**src/rtl/btn_conditioner_if.sv**
```systemverilog
// Button bundle between the pushbutton pins and the debounced game-side outputs.
// The slave modport is the conditioner itself; master is whoever drives the raw pins.
interface btn_conditioner_if;
  logic [4:0] btn_raw;
  logic [4:0] btn_level;
  logic [4:0] btn_pulse;
  logic       any_pulse;

  modport master (
    output btn_raw,
    input  btn_level,
    input  btn_pulse,
    input  any_pulse
  );

  modport slave (
    input  btn_raw,
    output btn_level,
    output btn_pulse,
    output any_pulse
  );
endinterface

```
**src/rtl/btn_conditioner.sv**
```systemverilog
// Five-button synchronizer, debouncer and press-strobe generator.
// Optional macro BTN_LOCKOUT_EN: pulse only when no other button is held, lowest index wins ties.
module btn_conditioner #(
  parameter int DEBOUNCE_CYCLES = 1000000,
  parameter int CNT_W           = 20
) (
  input  logic              clk,
  input  logic              resetn,
  btn_conditioner_if.slave  btn
);

  localparam logic [CNT_W-1:0] CNT_MAX = CNT_W'(DEBOUNCE_CYCLES - 1);

  logic [4:0]       sync1;
  logic [4:0]       sync2;
  logic [CNT_W-1:0] cnt [5];
  logic [4:0]       level;
  logic [4:0]       pulse;
  logic             any_q;
  logic [4:0]       rise;
  logic [4:0]       grant;

  // A debounced 0->1 transition happens on this edge for each bit in rise.
  always_comb begin
    rise = 5'b0;
    for (int i = 0; i < 5; i++) begin
      rise[i] = sync2[i] && !level[i] && (cnt[i] == CNT_MAX);
    end
  end

`ifdef BTN_LOCKOUT_EN
  // Others must be released (pre-edge level); among simultaneous rises the lowest index wins.
  always_comb begin
    grant = 5'b0;
    for (int i = 0; i < 5; i++) begin
      grant[i] = rise[i] && ((level & ~(5'b1 << i)) == 5'b0)
                 && ((rise & ((5'b1 << i) - 5'b1)) == 5'b0);
    end
  end
`else
  always_comb begin
    grant = rise;
  end
`endif

  always_ff @(posedge clk or negedge resetn) begin
    if (!resetn) begin
      sync1 <= 5'b0;
      sync2 <= 5'b0;
      level <= 5'b0;
      pulse <= 5'b0;
      any_q <= 1'b0;
      for (int i = 0; i < 5; i++) begin
        cnt[i] <= '0;
      end
    end else begin
      sync1 <= btn.btn_raw;
      sync2 <= sync1;
      pulse <= grant;
      any_q <= |grant;
      for (int i = 0; i < 5; i++) begin
        if (sync2[i] == level[i]) begin
          cnt[i] <= '0;
        end else if (cnt[i] == CNT_MAX) begin
          level[i] <= sync2[i];
          cnt[i]   <= '0;
        end else begin
          cnt[i] <= cnt[i] + 1'b1;
        end
      end
    end
  end

  assign btn.btn_level = level;
  assign btn.btn_pulse = pulse;
  assign btn.any_pulse = any_q;

endmodule
```
**src/flat_wrapper.sv**
```systemverilog
// flat-port wrapper written by rule: the top's interface ports become plain ports
module btn_conditioner_flat 
#(
  parameter int DEBOUNCE_CYCLES = 1000000,
  parameter int CNT_W           = 20
)
  (clk, resetn, btn_btn_raw, btn_btn_level, btn_btn_pulse, btn_any_pulse);
  btn_conditioner_if btn_i ();
  input  logic clk;
  input  logic resetn;
  input wire logic [$bits(btn_i.btn_raw)-1:0] btn_btn_raw;
  output wire logic [$bits(btn_i.btn_level)-1:0] btn_btn_level;
  output wire logic [$bits(btn_i.btn_pulse)-1:0] btn_btn_pulse;
  output wire logic [$bits(btn_i.any_pulse)-1:0] btn_any_pulse;
  assign btn_i.btn_raw = btn_btn_raw;
  assign btn_btn_level = btn_i.btn_level;
  assign btn_btn_pulse = btn_i.btn_pulse;
  assign btn_any_pulse = btn_i.any_pulse;
  btn_conditioner #(.DEBOUNCE_CYCLES(DEBOUNCE_CYCLES), .CNT_W(CNT_W)) u_core (.clk(clk), .resetn(resetn), .btn(btn_i));
endmodule
```
**config.mk**
```make
export PLATFORM = ihp-sg13g2
export DESIGN_NAME = btn_conditioner_flat
export DESIGN_NICKNAME = d
export VERILOG_FILES = /design/src/rtl/btn_conditioner_if.sv /design/src/rtl/btn_conditioner.sv /design/src/flat_wrapper.sv
export SDC_FILE = /design/constraint.sdc
export NUM_CORES = 1
export LEC_CHECK = 0
export BUFFER_PORTS_ARGS = -buffer_cell sg13g2_buf_2
export CAP_MARGIN = 20
export CORE_AREA = 20 20 152 155
export CTS_CLUSTER_DIAMETER = 30
export DETAILED_ROUTE_END_ITERATION = 6
export DIE_AREA = 0 0 172 175
export PLACE_DENSITY = 0.88
export SYNTH_ARGS = -nofsm -noshare
export SYNTH_HDL_FRONTEND = slang
export SYNTH_SLANG_ARGS = --single-unit
```
**constraint.sdc**
```tcl
create_clock -name clk -period 1.4 [get_ports clk]
set_input_delay 0.28 -clock clk [delete_from_list [all_inputs] [get_ports clk]]
set_output_delay 0.28 -clock clk [all_outputs]
set_load 0.05 [all_outputs]
```
Word level (Yosys, flattened, before mapping) --
Index checks and enable logic that the tools add are counted.
Operators by class: add/sub/neg operators 5, equal/unequal tests 10, muxes and demuxes 10, bitwise logic cells 5, reductions and logical operators 21
Operators by type and width (number):
- 2-to-1 mux 20 bit | 10
- adder 20 x 1 -> 20 bit, second input constant | 5
- == test 20 bit, second input constant | 5
- logical AND 1 bit | 10
- AND reduction 2 bit | 5
- == test 1 bit | 5
- zero test 1 bit | 5
- NOT 1 bit | 5
- OR reduction 5 bit | 1
Word-level totals: register bits after elaboration 121, bits of input ports 7, output and inout port bits 11, logic and storage cells 65

Logic depth before layout (Yosys ltp) --
Gate-level depths: netlist (run 1).
word-level depth 4, gate-level depth with buffers 7, gate-level depth less buffers 5

Worst setup path after synthesis (run 1) --
OpenSTA, ideal clock, no wires.
kind register -> register, from reg u_core.cnt[40] (netlist name), to reg u_core.cnt[46] (netlist name), library setup time 119 ps, arrival time 1014 ps, required time 1281 ps, setup slack 267 ps, cell stages (with the launch flop) 8, path buffers 2, clock period less this slack 1133 ps, cell sequence dfrbpq_1 -> buf_8 -> and4_1 -> nand3_1 -> nor4_2 -> or2_1 -> buf_8 -> nor2_1
On the way: longest elaborated chain between the ends 3, elaborated cells between the ends (all ways) 4, those cells by class add/sub (1); eq/ne (1); mux (2)
RTL lines:
- start: declaration | RTL line btn_conditioner.sv:16 | logic [CNT_W-1:0] cnt [5];
- start signal: indexed assignment | RTL line btn_conditioner.sv:68 | cnt[i] <= cnt[i] + 1'b1;
- adder 20 x 1 -> 20 bit / == test 20 bit (equally long branches) | RTL line btn_conditioner.sv:68, btn_conditioner.sv:64
- 2-to-1 mux 20 bit (*) | RTL line btn_conditioner.sv:64 | end else if (cnt[i] == CNT_MAX) begin
- 2-to-1 mux 20 bit (*) | RTL line btn_conditioner.sv:62 | if (sync2[i] == level[i]) begin
Every way passes the cells marked *; elsewhere a longest branch is shown, timed or not. A chain may end at the register's enable or synchronous reset.

Final worst setup path (run 1) --
from reg u_core.cnt[6] (netlist name), to reg u_core.cnt[18] (netlist name)
The elaborated chain is that of the path after synthesis.

==> results of run 1 <==
per-layer routing:
layer	routed length, µm	vias to the layer above	track usage
Metal5	0	-	0
Metal1	-	2098	-
Metal2	8883	1836	0.1979
Metal3	6146	109	0.1066
Metal4	562	0	0
cell families after synthesis:
kind of cell,after synthesis,share of synthesized area
flops,121,0.5766
compound gates,4,0.003530
xor+xnor,99,0.1398
mux,3,0.005295
buf+inv,51,0.03777
simple gates,273,0.2370
worst max-delay path: stages, from the launching register on:
cell and delay, ps:
dfrbpq_1 240, nand4_1 290, nor3_2 290, nand4_1 180, xor2_1 130, nor2_1 50
flip-flops by register name, summed over array words and instances (netlist names):
name and cells:
u_core.cnt 100, u_core.sync1 5, u_core.btn.btn_pulse 5, u_core.btn.btn_level 5, u_core.btn.any_pulse 1, u_core.sync2 5
placed cells by master (no fill, tap or decap), types with 3 or more instances in the layout:
cell type and n:
and2_1 7, or2_1 5, xor2_1 41, and4_1 8, nand3_1 29, o21ai_1 3
nor3_1 15, xnor2_1 58, buf_1 31, buf_8 16, nor2_1 111, dlygate4sd3_1 5
nand2_1 36, nand3b_1 4, buf_4 34, nor2b_1 3, nor4_1 18, dfrbpq_1 121
nor4_2 3, nor3_2 6, inv_1 38, mux2_1 3, buf_2 22, nand4_1 19
final cells by class:
| class | count | area, µm² | area share |
|---|---|---|---|
| Clock buffer | 49 | 856.4 | 0.07457 |
| Clock inverter | 7 | 38.10 | 0.003318 |
| Inverter | 31 | 168.7 | 0.01469 |
| Multi-Input combinational cell | 379 | 3974 | 0.3460 |
| Sequential cell | 121 | 5928 | 0.5161 |
| Timing Repair Buffer | 59 | 520.7 | 0.04534 |
power by group:
group | internal, mW | total, mW | switching [mW]
combinational | 0.0489 | 0.143 | 0.0944
sequential | 4.71 | 4.75 | 0.0315
clock | 1.71 | 2.73 | 1.02
Yosys cell counts, drive strengths merged, types with 2 or more instances:
library cell  count
and2              7
and4              9
buf              20
dfrbpq          121
inv              31
mux2              3
nand2            38
nand3            29
nand3b            4
nand4            19
nor2            112
nor2b             3
nor3             21
nor4             21
o21ai             3
or2               5
or3               2
xnor2            58
xor2             41
final timing paths:
check / start / cells after the start / endpoint
max: u_core.cnt[6] / 5 / u_core.cnt[18]
min: resetn / 2 / u_core.cnt[38]
max reg2reg: u_core.cnt[6] / 5 / u_core.cnt[18]
min reg2reg: u_core.sync1[2] / 0 / u_core.sync2[2]
max in group asynchronous: resetn / 3 / u_core.cnt[30]
min in group clk: u_core.sync1[2] / 0 / u_core.sync2[2]
through the flow:
stage | power [mW] | worst slack, ps | util | hold WS (ps)
2_1_floorplan | 4.848 | 266.8 | - | 183.6
3_3_place_gp | 4.914 | 153.2 | 0.6024 | 185.1
3_5_place_dp | 4.926 | 96.09 | 0.6024 | 186.2
4_1_cts | 7.635 | 33.26 | 0.6585 | 159.4
5_1_grt | 7.833 | 7.407 | 0.6601 | 150.4
6_report | 7.616 | 97.97 | 0.6601 | 172.3
what timing repair did:
action / CTS / global route
setup buffers: 0 / 1
gates resized for setup: 0 / 4
hold buffers: 5 / 0
hold endpoints to repair: 5 / 0
setup endpoints to repair: 0 / 5
==> results.json, run 1 <==
{
  "drt_iter0_drc": 220,
  "finalInstanceArea_mm2": 0.01149,
  "crit_type": "reg -> reg",
  "place_area_mm2": 0.01048,
  "die_h_um": 175,
  "cp.arrival_ps": 1610,
  "placed_cells": 584,
  "final.setup.tns_ps": 0,
  "yosysSeqAreaShare": 0.5766,
  "wl_per_cell_um": 24.14,
  "maxCapViolations": 0,
  "worstPathRequired_ps": 1710,
  "fillers": 786,
  "fp-row-count": 35,
  "finalNonFillerCells": 646,
  "vdd_drop_max_mv": 6.498,
  "startpoint_type": "flop",
  "yosysWarnings": 1,
  "dr.pass1.iters": 5,
  "worst_pin_slew_ps": 360.6,
  "antenna_found_initial": 0,
  "grt_max_degree": 17,
  "drv_fanout": 1,
  "finalClockSkew_ps": 13.02,
  "htree_levels": 5,
  "die_x_um": 172,
  "end_kind": "flop",
  "num_io_pins": 18,
  "drive_gt1_frac": 0.1331,
  "via_count": 4043,
  "grt_pass1_vias": 4158,
  "cts_sinks": 121,
  "clk_latency_ps": 430,
  "cts_max_path_buffers": 3,
  "routed_via_density": 6.259,
  "syn_area_per_cell_um2": 18.66,
  "netlist.area_leader.share": 0.5766,
  "syn_nets": 558,
  "area_growth_pct": 11.72,
  "fp.coreArea_mm2": 0.01740,
  "place_hpwl_um": 10720,
  "finalSetupViolCount": 0,
  "leakagePower_nw": 436.6,
  "fin_nets": 648,
  "portBuffers": 17,
  "ys_types": 30,
  "relSlewSlack": 0.8562,
  "period_needed_ps": 1302,
  "period_share": 0.9300,
  "violations": "fanout limit",
  "grt.overflow.total": 0,
  "fmax_ghz": 0.7680,
  "status": "finished, violations left",
  "cts-buffers-inserted": 49,
  "grt_usage": 0.07380,
  "rsz0062_at_grt": "false",
  "p_per_area_mw_per_mm2": 663.1,
  "synthTopCellsByArea": "dfrbpq_1 (58%), xnor2_1 (8.2%), nor2_1 (7.8%)",
  "synthFlopType": "dfrbpq_1",
  "cts-root-buf": "buf_4",
  "ant_nets": 0,
  "grt_pass1_wl_um": 26010,
  "synth_area_mm2": 0.01028,
  "hold_class": "in -> async",
  "crit_fanout": 6,
  "cts_tree": "built",
  "n_antenna_cell": 0,
  "hold_viol_final": 0,
  "place_congestion": 0.4866,
  "r2r_slack_ps": 100,
  "initial_core_util": 0.5908,
  "tapCellCount": 0,
  "drt_drc_violations_left": 0,
  "clk_pin_slew_worst_paths_ps": 40,
  "drv_slew": 0,
  "netlist_instances": 551,
  "synth_seq_cells": 121,
  "synth_area_leader_cell": "dfrbpq_1",
  "wirelength_um": 15590,
  "dieArea_mm2": 0.03010
}
Power figures use the tool's default switching activity.
==> inputs of run 2 (changes only) <==
--- a/config.mk
+++ b/config.mk
@@ -5,13 +5,14 @@
 export SDC_FILE = /design/constraint.sdc
 export NUM_CORES = 1
 export LEC_CHECK = 0
+export ABC_AREA = 1
 export BUFFER_PORTS_ARGS = -buffer_cell sg13g2_buf_2
 export CAP_MARGIN = 20
-export CORE_AREA = 20 20 152 155
+export CORE_AREA = 20 20 149 152
 export CTS_CLUSTER_DIAMETER = 30
 export DETAILED_ROUTE_END_ITERATION = 6
-export DIE_AREA = 0 0 172 175
-export PLACE_DENSITY = 0.88
+export DIE_AREA = 0 0 169 172
+export PLACE_DENSITY = 0.8
 export SYNTH_ARGS = -nofsm -noshare
 export SYNTH_HDL_FRONTEND = slang
 export SYNTH_SLANG_ARGS = --single-unit
==> run 2 against run 1 <==
Against the previous run: the flow finishes with violations (fanout limit, setup timing); clock skew shrank 0.83 ps; via count grew 20%; global-route usage grew 1.1 points; synthesized area shrank 5.7%; worst hold slack gained 21 ps; sequential power is essentially flat; routed wire length grew 14%; register-to-register slack lost 280 ps; combinational power grew 27%; final area grew 7.7%; flip-flop and latch count is the same; maximum frequency shrank 18%; largest power group unchanged.
==> results.json, run 2 <==
{
  "vdd_drop_max_mv": 7.962,
  "wirelength_um": 17790,
  "clk_latency_ps": 420,
  "yosysMostFrequentCell": "dfrbpq_1",
  "fin_ws_ps": -182.0,
  "relSlewSlack": 0.9103,
  "regMostFlops": "u_core.cnt",
  "grt_usage": 0.08520,
  "final_cell_mix": "buf_1 (144), dfrbpq_1 (110), nor2_1 (95)",
  "period_share": 1.130,
  "maxCapViolations": 0,
  "place_congestion": 0.4799,
  "clk_pin_slew_worst_paths_ps": 40,
  "finalClockSkew_ps": 12.19,
  "largest_register_ffs": 100,
  "num_io_pins": 18,
  "drt_iter0_drc": 233,
  "wl_per_cell_um": 21.93,
  "cts_max_path_buffers": 3,
  "crit_type": "reg -> reg",
  "antenna_found_initial": 0,
  "period_needed_ps": 1582,
  "drt_drc_violations_left": 0,
  "status": "finished, violations left",
  "fillers": 663,
  "crit_fanout": 3,
  "final.setup.tns_ps": -2685,
  "cts-root-buf": "buf_4",
  "p_per_area_mw_per_mm2": 618.7,
  "synthTopCellsByArea": "dfrbpq_1 (61%), nor2_1 (8.8%), nor3_1 (7.7%)",
  "die_x_um": 169,
  "violations": "fanout limit, setup timing",
  "synth_area_mm2": 0.009691,
  "fmax_ghz": 0.6321,
  "netlist_instances": 575,
  "hold_viol_final": 0,
  "fp.coreArea_mm2": 0.01653,
  "r2r_slack_ps": -180,
  "yosysWarnings": 1,
  "syn_nets": 582,
  "finalInstanceArea_mm2": 0.01237,
  "end_kind": "flop",
  "hold_class": "in -> async",
  "yosysSeqAreaShare": 0.6117,
  "grt_pass1_vias": 4603,
  "grt_pass1_wl_um": 28820,
  "die_h_um": 172,
  "cts-buffers-inserted": 49,
  "fp-row-count": 34,
  "final_common_cell": "buf_1",
  "cp.arrival_ps": 1880,
  "drive_gt1_frac": 0.2626,
  "via_count": 4845,
  "routed_via_density": 5.974,
  "r2r_end": "u_core.cnt[36]",
  "wl_metal2_um": 9922,
  "dieArea_mm2": 0.02907,
  "syn_area_per_cell_um2": 16.85,
  "dr.pass1.iters": 5,
  "r2r-start": "u_core.cnt[21]",
  "cts_tree": "built",
  "worstPathRequired_ps": 1700,
  "fin_nets": 812,
  "initial_core_util": 0.5862,
  "register_area_mm2": 0.005948,
  "place_hpwl_um": 10830,
  "synthFlopType": "dfrbpq_1",
  "area_growth_pct": 27.65,
  "rr_worst_depth": 11,
  "ys_types": 22,
  "worst_pin_slew_ps": 225.0,
  "n_antenna_cell": 0,
  "ant_nets": 0,
  "cts_sinks": 121,
  "place_area_mm2": 0.01062,
  "portBuffers": 17,
  "grt.overflow.total": 0,
  "dp_slack_ps": -144.4,
  "netlist.area_leader.share": 0.6117,
  "drv_fanout": 1,
  "synth_area_leader_cell": "dfrbpq_1",
  "tapCellCount": 0,
  "rsz0062_at_grt": "true",
  "finalSetupViolCount": 27,
  "grt_max_degree": 17,
  "drv_slew": 0,
  "startpoint_type": "flop",
  "htree_levels": 5,
  "multi_input_area_mm2": 0.003511,
  "leakagePower_nw": 344.4,
  "wl_metal4_um": 1180,
  "wl_metal3_um": 6661,
  "synth_seq_cells": 121,
  "ys_top_cells_by_count": "dfrbpq_1 (121), nor2_1 (118), inv_1 (91)"
}
run 2: cell types whose count changed after synthesis, moves of 12 or more:
cell / change
nand2_1: +12
inv_1: +60
xnor2_1: -58
nor3_1: +66
nand3_1: -15
nor3_2: +14
xor2_1: -36
run 2: area by class of cell:
cell class              count  area share
clock inverters             7    0.003080
flip-flops and latches    121      0.4808
inverters                  91     0.04283
multi-input cells         358      0.2838
repair buffers            184      0.1197
clock buffers              50     0.06982
run 2: logic make-up (layout without fill, tap and decap cells):
logic type	count (synthesis)	count (layout)	share of synthesized area
flip-flops	121	121	0.6117
AND/OR/NAND/NOR	339	339	0.3129
AO/OA/AOI/OAI	14	14	0.01311
buffers and inverters	96	332	0.05486
XOR/XNOR	5	5	0.007489
run 2: stage by stage:
stage          power (mW)  hold WS, ps  instances    util
2_1_floorplan       4.825        183.6        575       -
3_5_place_dp        4.931        188.1        691  0.6425
6_report            7.654        192.8        811  0.7482
3_3_place_gp        4.922        184.3        691  0.6425
4_1_cts             7.644        178.8        812  0.7357
5_1_grt             7.865        170.8        811  0.7482
run 2: worst max-delay path by stage:
stage                endpoint  slack [ps]      startpoint  cells after the start
2_1_floorplan  u_core.cnt[79]        -150  u_core.cnt[61]                     11
3_3_place_gp   u_core.cnt[39]         -60  u_core.cnt[21]                     11
3_5_place_dp   u_core.cnt[79]        -140  u_core.cnt[61]                     11
4_1_cts        u_core.cnt[37]        -110  u_core.cnt[21]                     11
5_1_grt        u_core.cnt[79]        -310  u_core.cnt[61]                     12
6_report       u_core.cnt[36]        -180  u_core.cnt[21]                     11
run 2: routing by layer:
metal,vias to the layer above,GRT usage,share of wire
Metal1,2419,-,-
Metal2,2217,0.2447,0.56
Metal3,203,0.1104,0.37
Metal4,6,0.004842,0.066
Metal5,-,0,0.0013
run 2: worst max-delay path, stage by stage (launching register included):
cell and delay (ps):
dfrbpq_2 190, nand2_2 70, nor3_2 100, nand4_1 190, nor3_2 120, nand3_1 140
nor3_2 110, nand3_1 160, nor2_1 130, buf_1 130, o21ai_1 80, nor2_1 60
run 2: where the power goes:
group          total (mW)  switching (mW)  internal (mW)
clock network        2.74            1.03           1.72
registers            4.73          0.0158           4.71
logic               0.182           0.116         0.0655
total                7.65            1.16           6.49
run 2: repair_timing:
action	in CTS	in global routing
pin swaps	13	30
gates resized for setup	33	63
gates cloned	0	0
hold buffers	5	0
setup buffers	61	31
endpoints found under the setup margin	26	59
hold endpoints to repair	5	0
==> inputs of run 3 (changes only) <==
--- a/config.mk
+++ b/config.mk
@@ -8,10 +8,10 @@
 export ABC_AREA = 1
 export BUFFER_PORTS_ARGS = -buffer_cell sg13g2_buf_2
 export CAP_MARGIN = 20
-export CORE_AREA = 20 20 149 152
+export CORE_AREA = 20 20 135 167
 export CTS_CLUSTER_DIAMETER = 30
 export DETAILED_ROUTE_END_ITERATION = 6
-export DIE_AREA = 0 0 169 172
+export DIE_AREA = 0 0 155 187
 export PLACE_DENSITY = 0.8
 export SYNTH_ARGS = -nofsm -noshare
 export SYNTH_HDL_FRONTEND = slang
==> run 3 against run 2 <==
Against the previous run: flip-flop and latch count unchanged; the flow still finishes with violations (fanout limit, setup timing); sequential share of layout area decreased by 3.0 points; sequential power about the same; maximum frequency decreased by 9.0%; non-clock buffer count increased by 5.
==> results.json, run 3 (synthesis results as in run 2) <==
{
  "clk_pin_slew_worst_paths_ps": 20,
  "regMostFlops": "u_core.cnt",
  "initial_core_util": 0.5881,
  "p_per_area_mw_per_mm2": 739.9,
  "area_growth_pct": 36.06,
  "wl_metal2_um": 11990,
  "grt_pass1_wl_um": 31510,
  "die_h_um": 187,
  "drt_iter0_drc": 500,
  "cp-startpoint": "u_core.cnt[0]",
  "rsz0062_at_grt": "true",
  "fin_nets": 817,
  "final_common_cell": "buf_1",
  "cp.arrival_ps": 1990,
  "drt_drc_violations_left": 0,
  "crit_fanout": 3,
  "end_kind": "flop",
  "hold_class": "in -> reg",
  "vdd_drop_max_mv": 11.89,
  "violations": "fanout limit, setup timing",
  "r2r-start": "u_core.cnt[0]",
  "grt.overflow.total": 0,
  "maxCapViolations": 0,
  "dr.pass1.iters": 5,
  "status": "finished, violations left",
  "via_count": 5184,
  "seqPwrFrac": 0.486,
  "crit_type": "reg -> reg",
  "finalInstanceArea_mm2": 0.01319,
  "finalSetupViolCount": 34,
  "leakagePower_nw": 329.9,
  "period_needed_ps": 1738,
  "drv_fanout": 1,
  "finalClockSkew_ps": 12.48,
  "internal_power_mw": 8.206,
  "cts_tree": "built",
  "cts_max_path_buffers": 3,
  "portBuffers": 17,
  "wl_metal3_um": 7596,
  "dp_slack_ps": -185.7,
  "final_cell_mix": "buf_1 (137), dfrbpq_1 (111), nor2_1 (97)",
  "hp-start": "btn_btn_raw[1]",
  "worstPathRequired_ps": 1650,
  "cts-root-buf": "buf_8",
  "grt_pass1_vias": 4766,
  "fp-row-count": 38,
  "fin_ws_ps": -338.3,
  "place_hpwl_um": 10640,
  "dieArea_mm2": 0.02899,
  "p_sw_mw": 1.549,
  "cts_sinks": 121,
  "cts-buffers-inserted": 49,
  "drive_gt1_frac": 0.2897,
  "combPwrFrac": 0.018,
  "period_share": 1.242,
  "fmax_ghz": 0.5753,
  "hold_viol_final": 0,
  "htree_levels": 5,
  "largest_register_ffs": 100,
  "startpoint_type": "flop",
  "num_io_pins": 18,
  "clk_latency_ps": 370,
  "fp.coreArea_mm2": 0.01648,
  "routed_via_density": 6.337,
  "grt_usage": 0.09561,
  "wl_metal4_um": 2113,
  "clkPwrFrac": 0.495,
  "wl_per_cell_um": 26.55,
  "place_congestion": 0.5015,
  "drv_slew": 0,
  "tapCellCount": 0,
  "p_sw_frac": 0.1588,
  "wirelength_um": 21720,
  "n_antenna_cell": 0,
  "antenna_found_initial": 0,
  "grt_max_degree": 17,
  "ant_nets": 0,
  "die_x_um": 155,
  "worst_pin_slew_ps": 253.4,
  "relSlewSlack": 0.8989,
  "place_area_mm2": 0.01055
}
run 3: cell types whose count changed in the layout (fill, tap and decap cells not counted), moves of 7 or more:
cell / delta
buf_8: +20
nor3_1: -7
buf_4: -34
buf_16: +16
buf_1: -7
nor3_2: +7
buf_2: +13
run 3: routing by layer:
layer / GRT usage / share of wire / vias up
Metal4: 0.004720 / 0.097 / 5
Metal5: 0 / 0.00060 / -
Metal1: - / - / 2444
Metal2: 0.2835 / 0.55 / 2429
Metal3: 0.1177 / 0.35 / 306
run 3: worst max-delay path, cell delays in order, from the launching register on:
cell,delay [ps]
dfrbpq_2,180
nand2_2,60
nor3_2,100
nand4_1,170
nor3_2,120
nand3_1,150
nor3_2,120
nand3_1,140
buf_2,120
nor3_2,150
nand3_1,160
nand2_1,110
nor2b_2,50
run 3: power groups by stage:
stage	clock, mW	sequential [mW]	combinational [mW]
final	4.83	4.74	0.180
after global routing	5.01	4.74	0.196
after global placement	0	4.77	0.143
after CTS	4.80	4.74	0.164
after floorplan	0	4.77	0.0508
after detailed placement	0	4.77	0.151
run 3: final timing paths:
kind                                    to  slack, ps  cells after the start
min                        u_core.sync1[1]         10                      1
max in group asynchronous  u_core.sync2[4]        670                      3
min reg2reg                u_core.sync2[3]        200                      0
max reg2reg                 u_core.cnt[19]       -340                     12
min in group asynchronous  u_core.sync2[2]        170                      1
max                         u_core.cnt[19]       -340                     12
run 3: what timing repair did:
| item | in CTS | in global routing |
|---|---|---|
| setup endpoints to repair | 26 | 64 |
| hold buffers | 4 | 0 |
| endpoints found under the hold margin | 4 | 0 |
| setup buffers | 73 | 40 |
| pin swaps | 21 | 35 |
| resized for setup | 33 | 92 |
run 3: per-stage QoR:
step	TNS (ps)	std cells	power (mW)	hold WS, ps	util
after detailed placement	-1908	684	4.925	186.0	0.6399
after global routing	-10330	818	9.949	0.3648	0.8002
after floorplan	-1840	575	4.825	183.6	-
after CTS	-2644	815	9.710	0.9271	0.7768
final	-6656	818	9.755	9.881	0.8002
after global placement	-328.9	684	4.915	185.0	0.6399
run 3: layout make-up:
class                           instances  area [µm²]
Sequential cell                       121        5946
Timing Repair Buffer                  189        1573
Multi-Input combinational cell        358        3565
Clock inverter                          7       38.10
Inverter                               91       537.1
Clock buffer                           52        1526
Fill cell                             533        3293
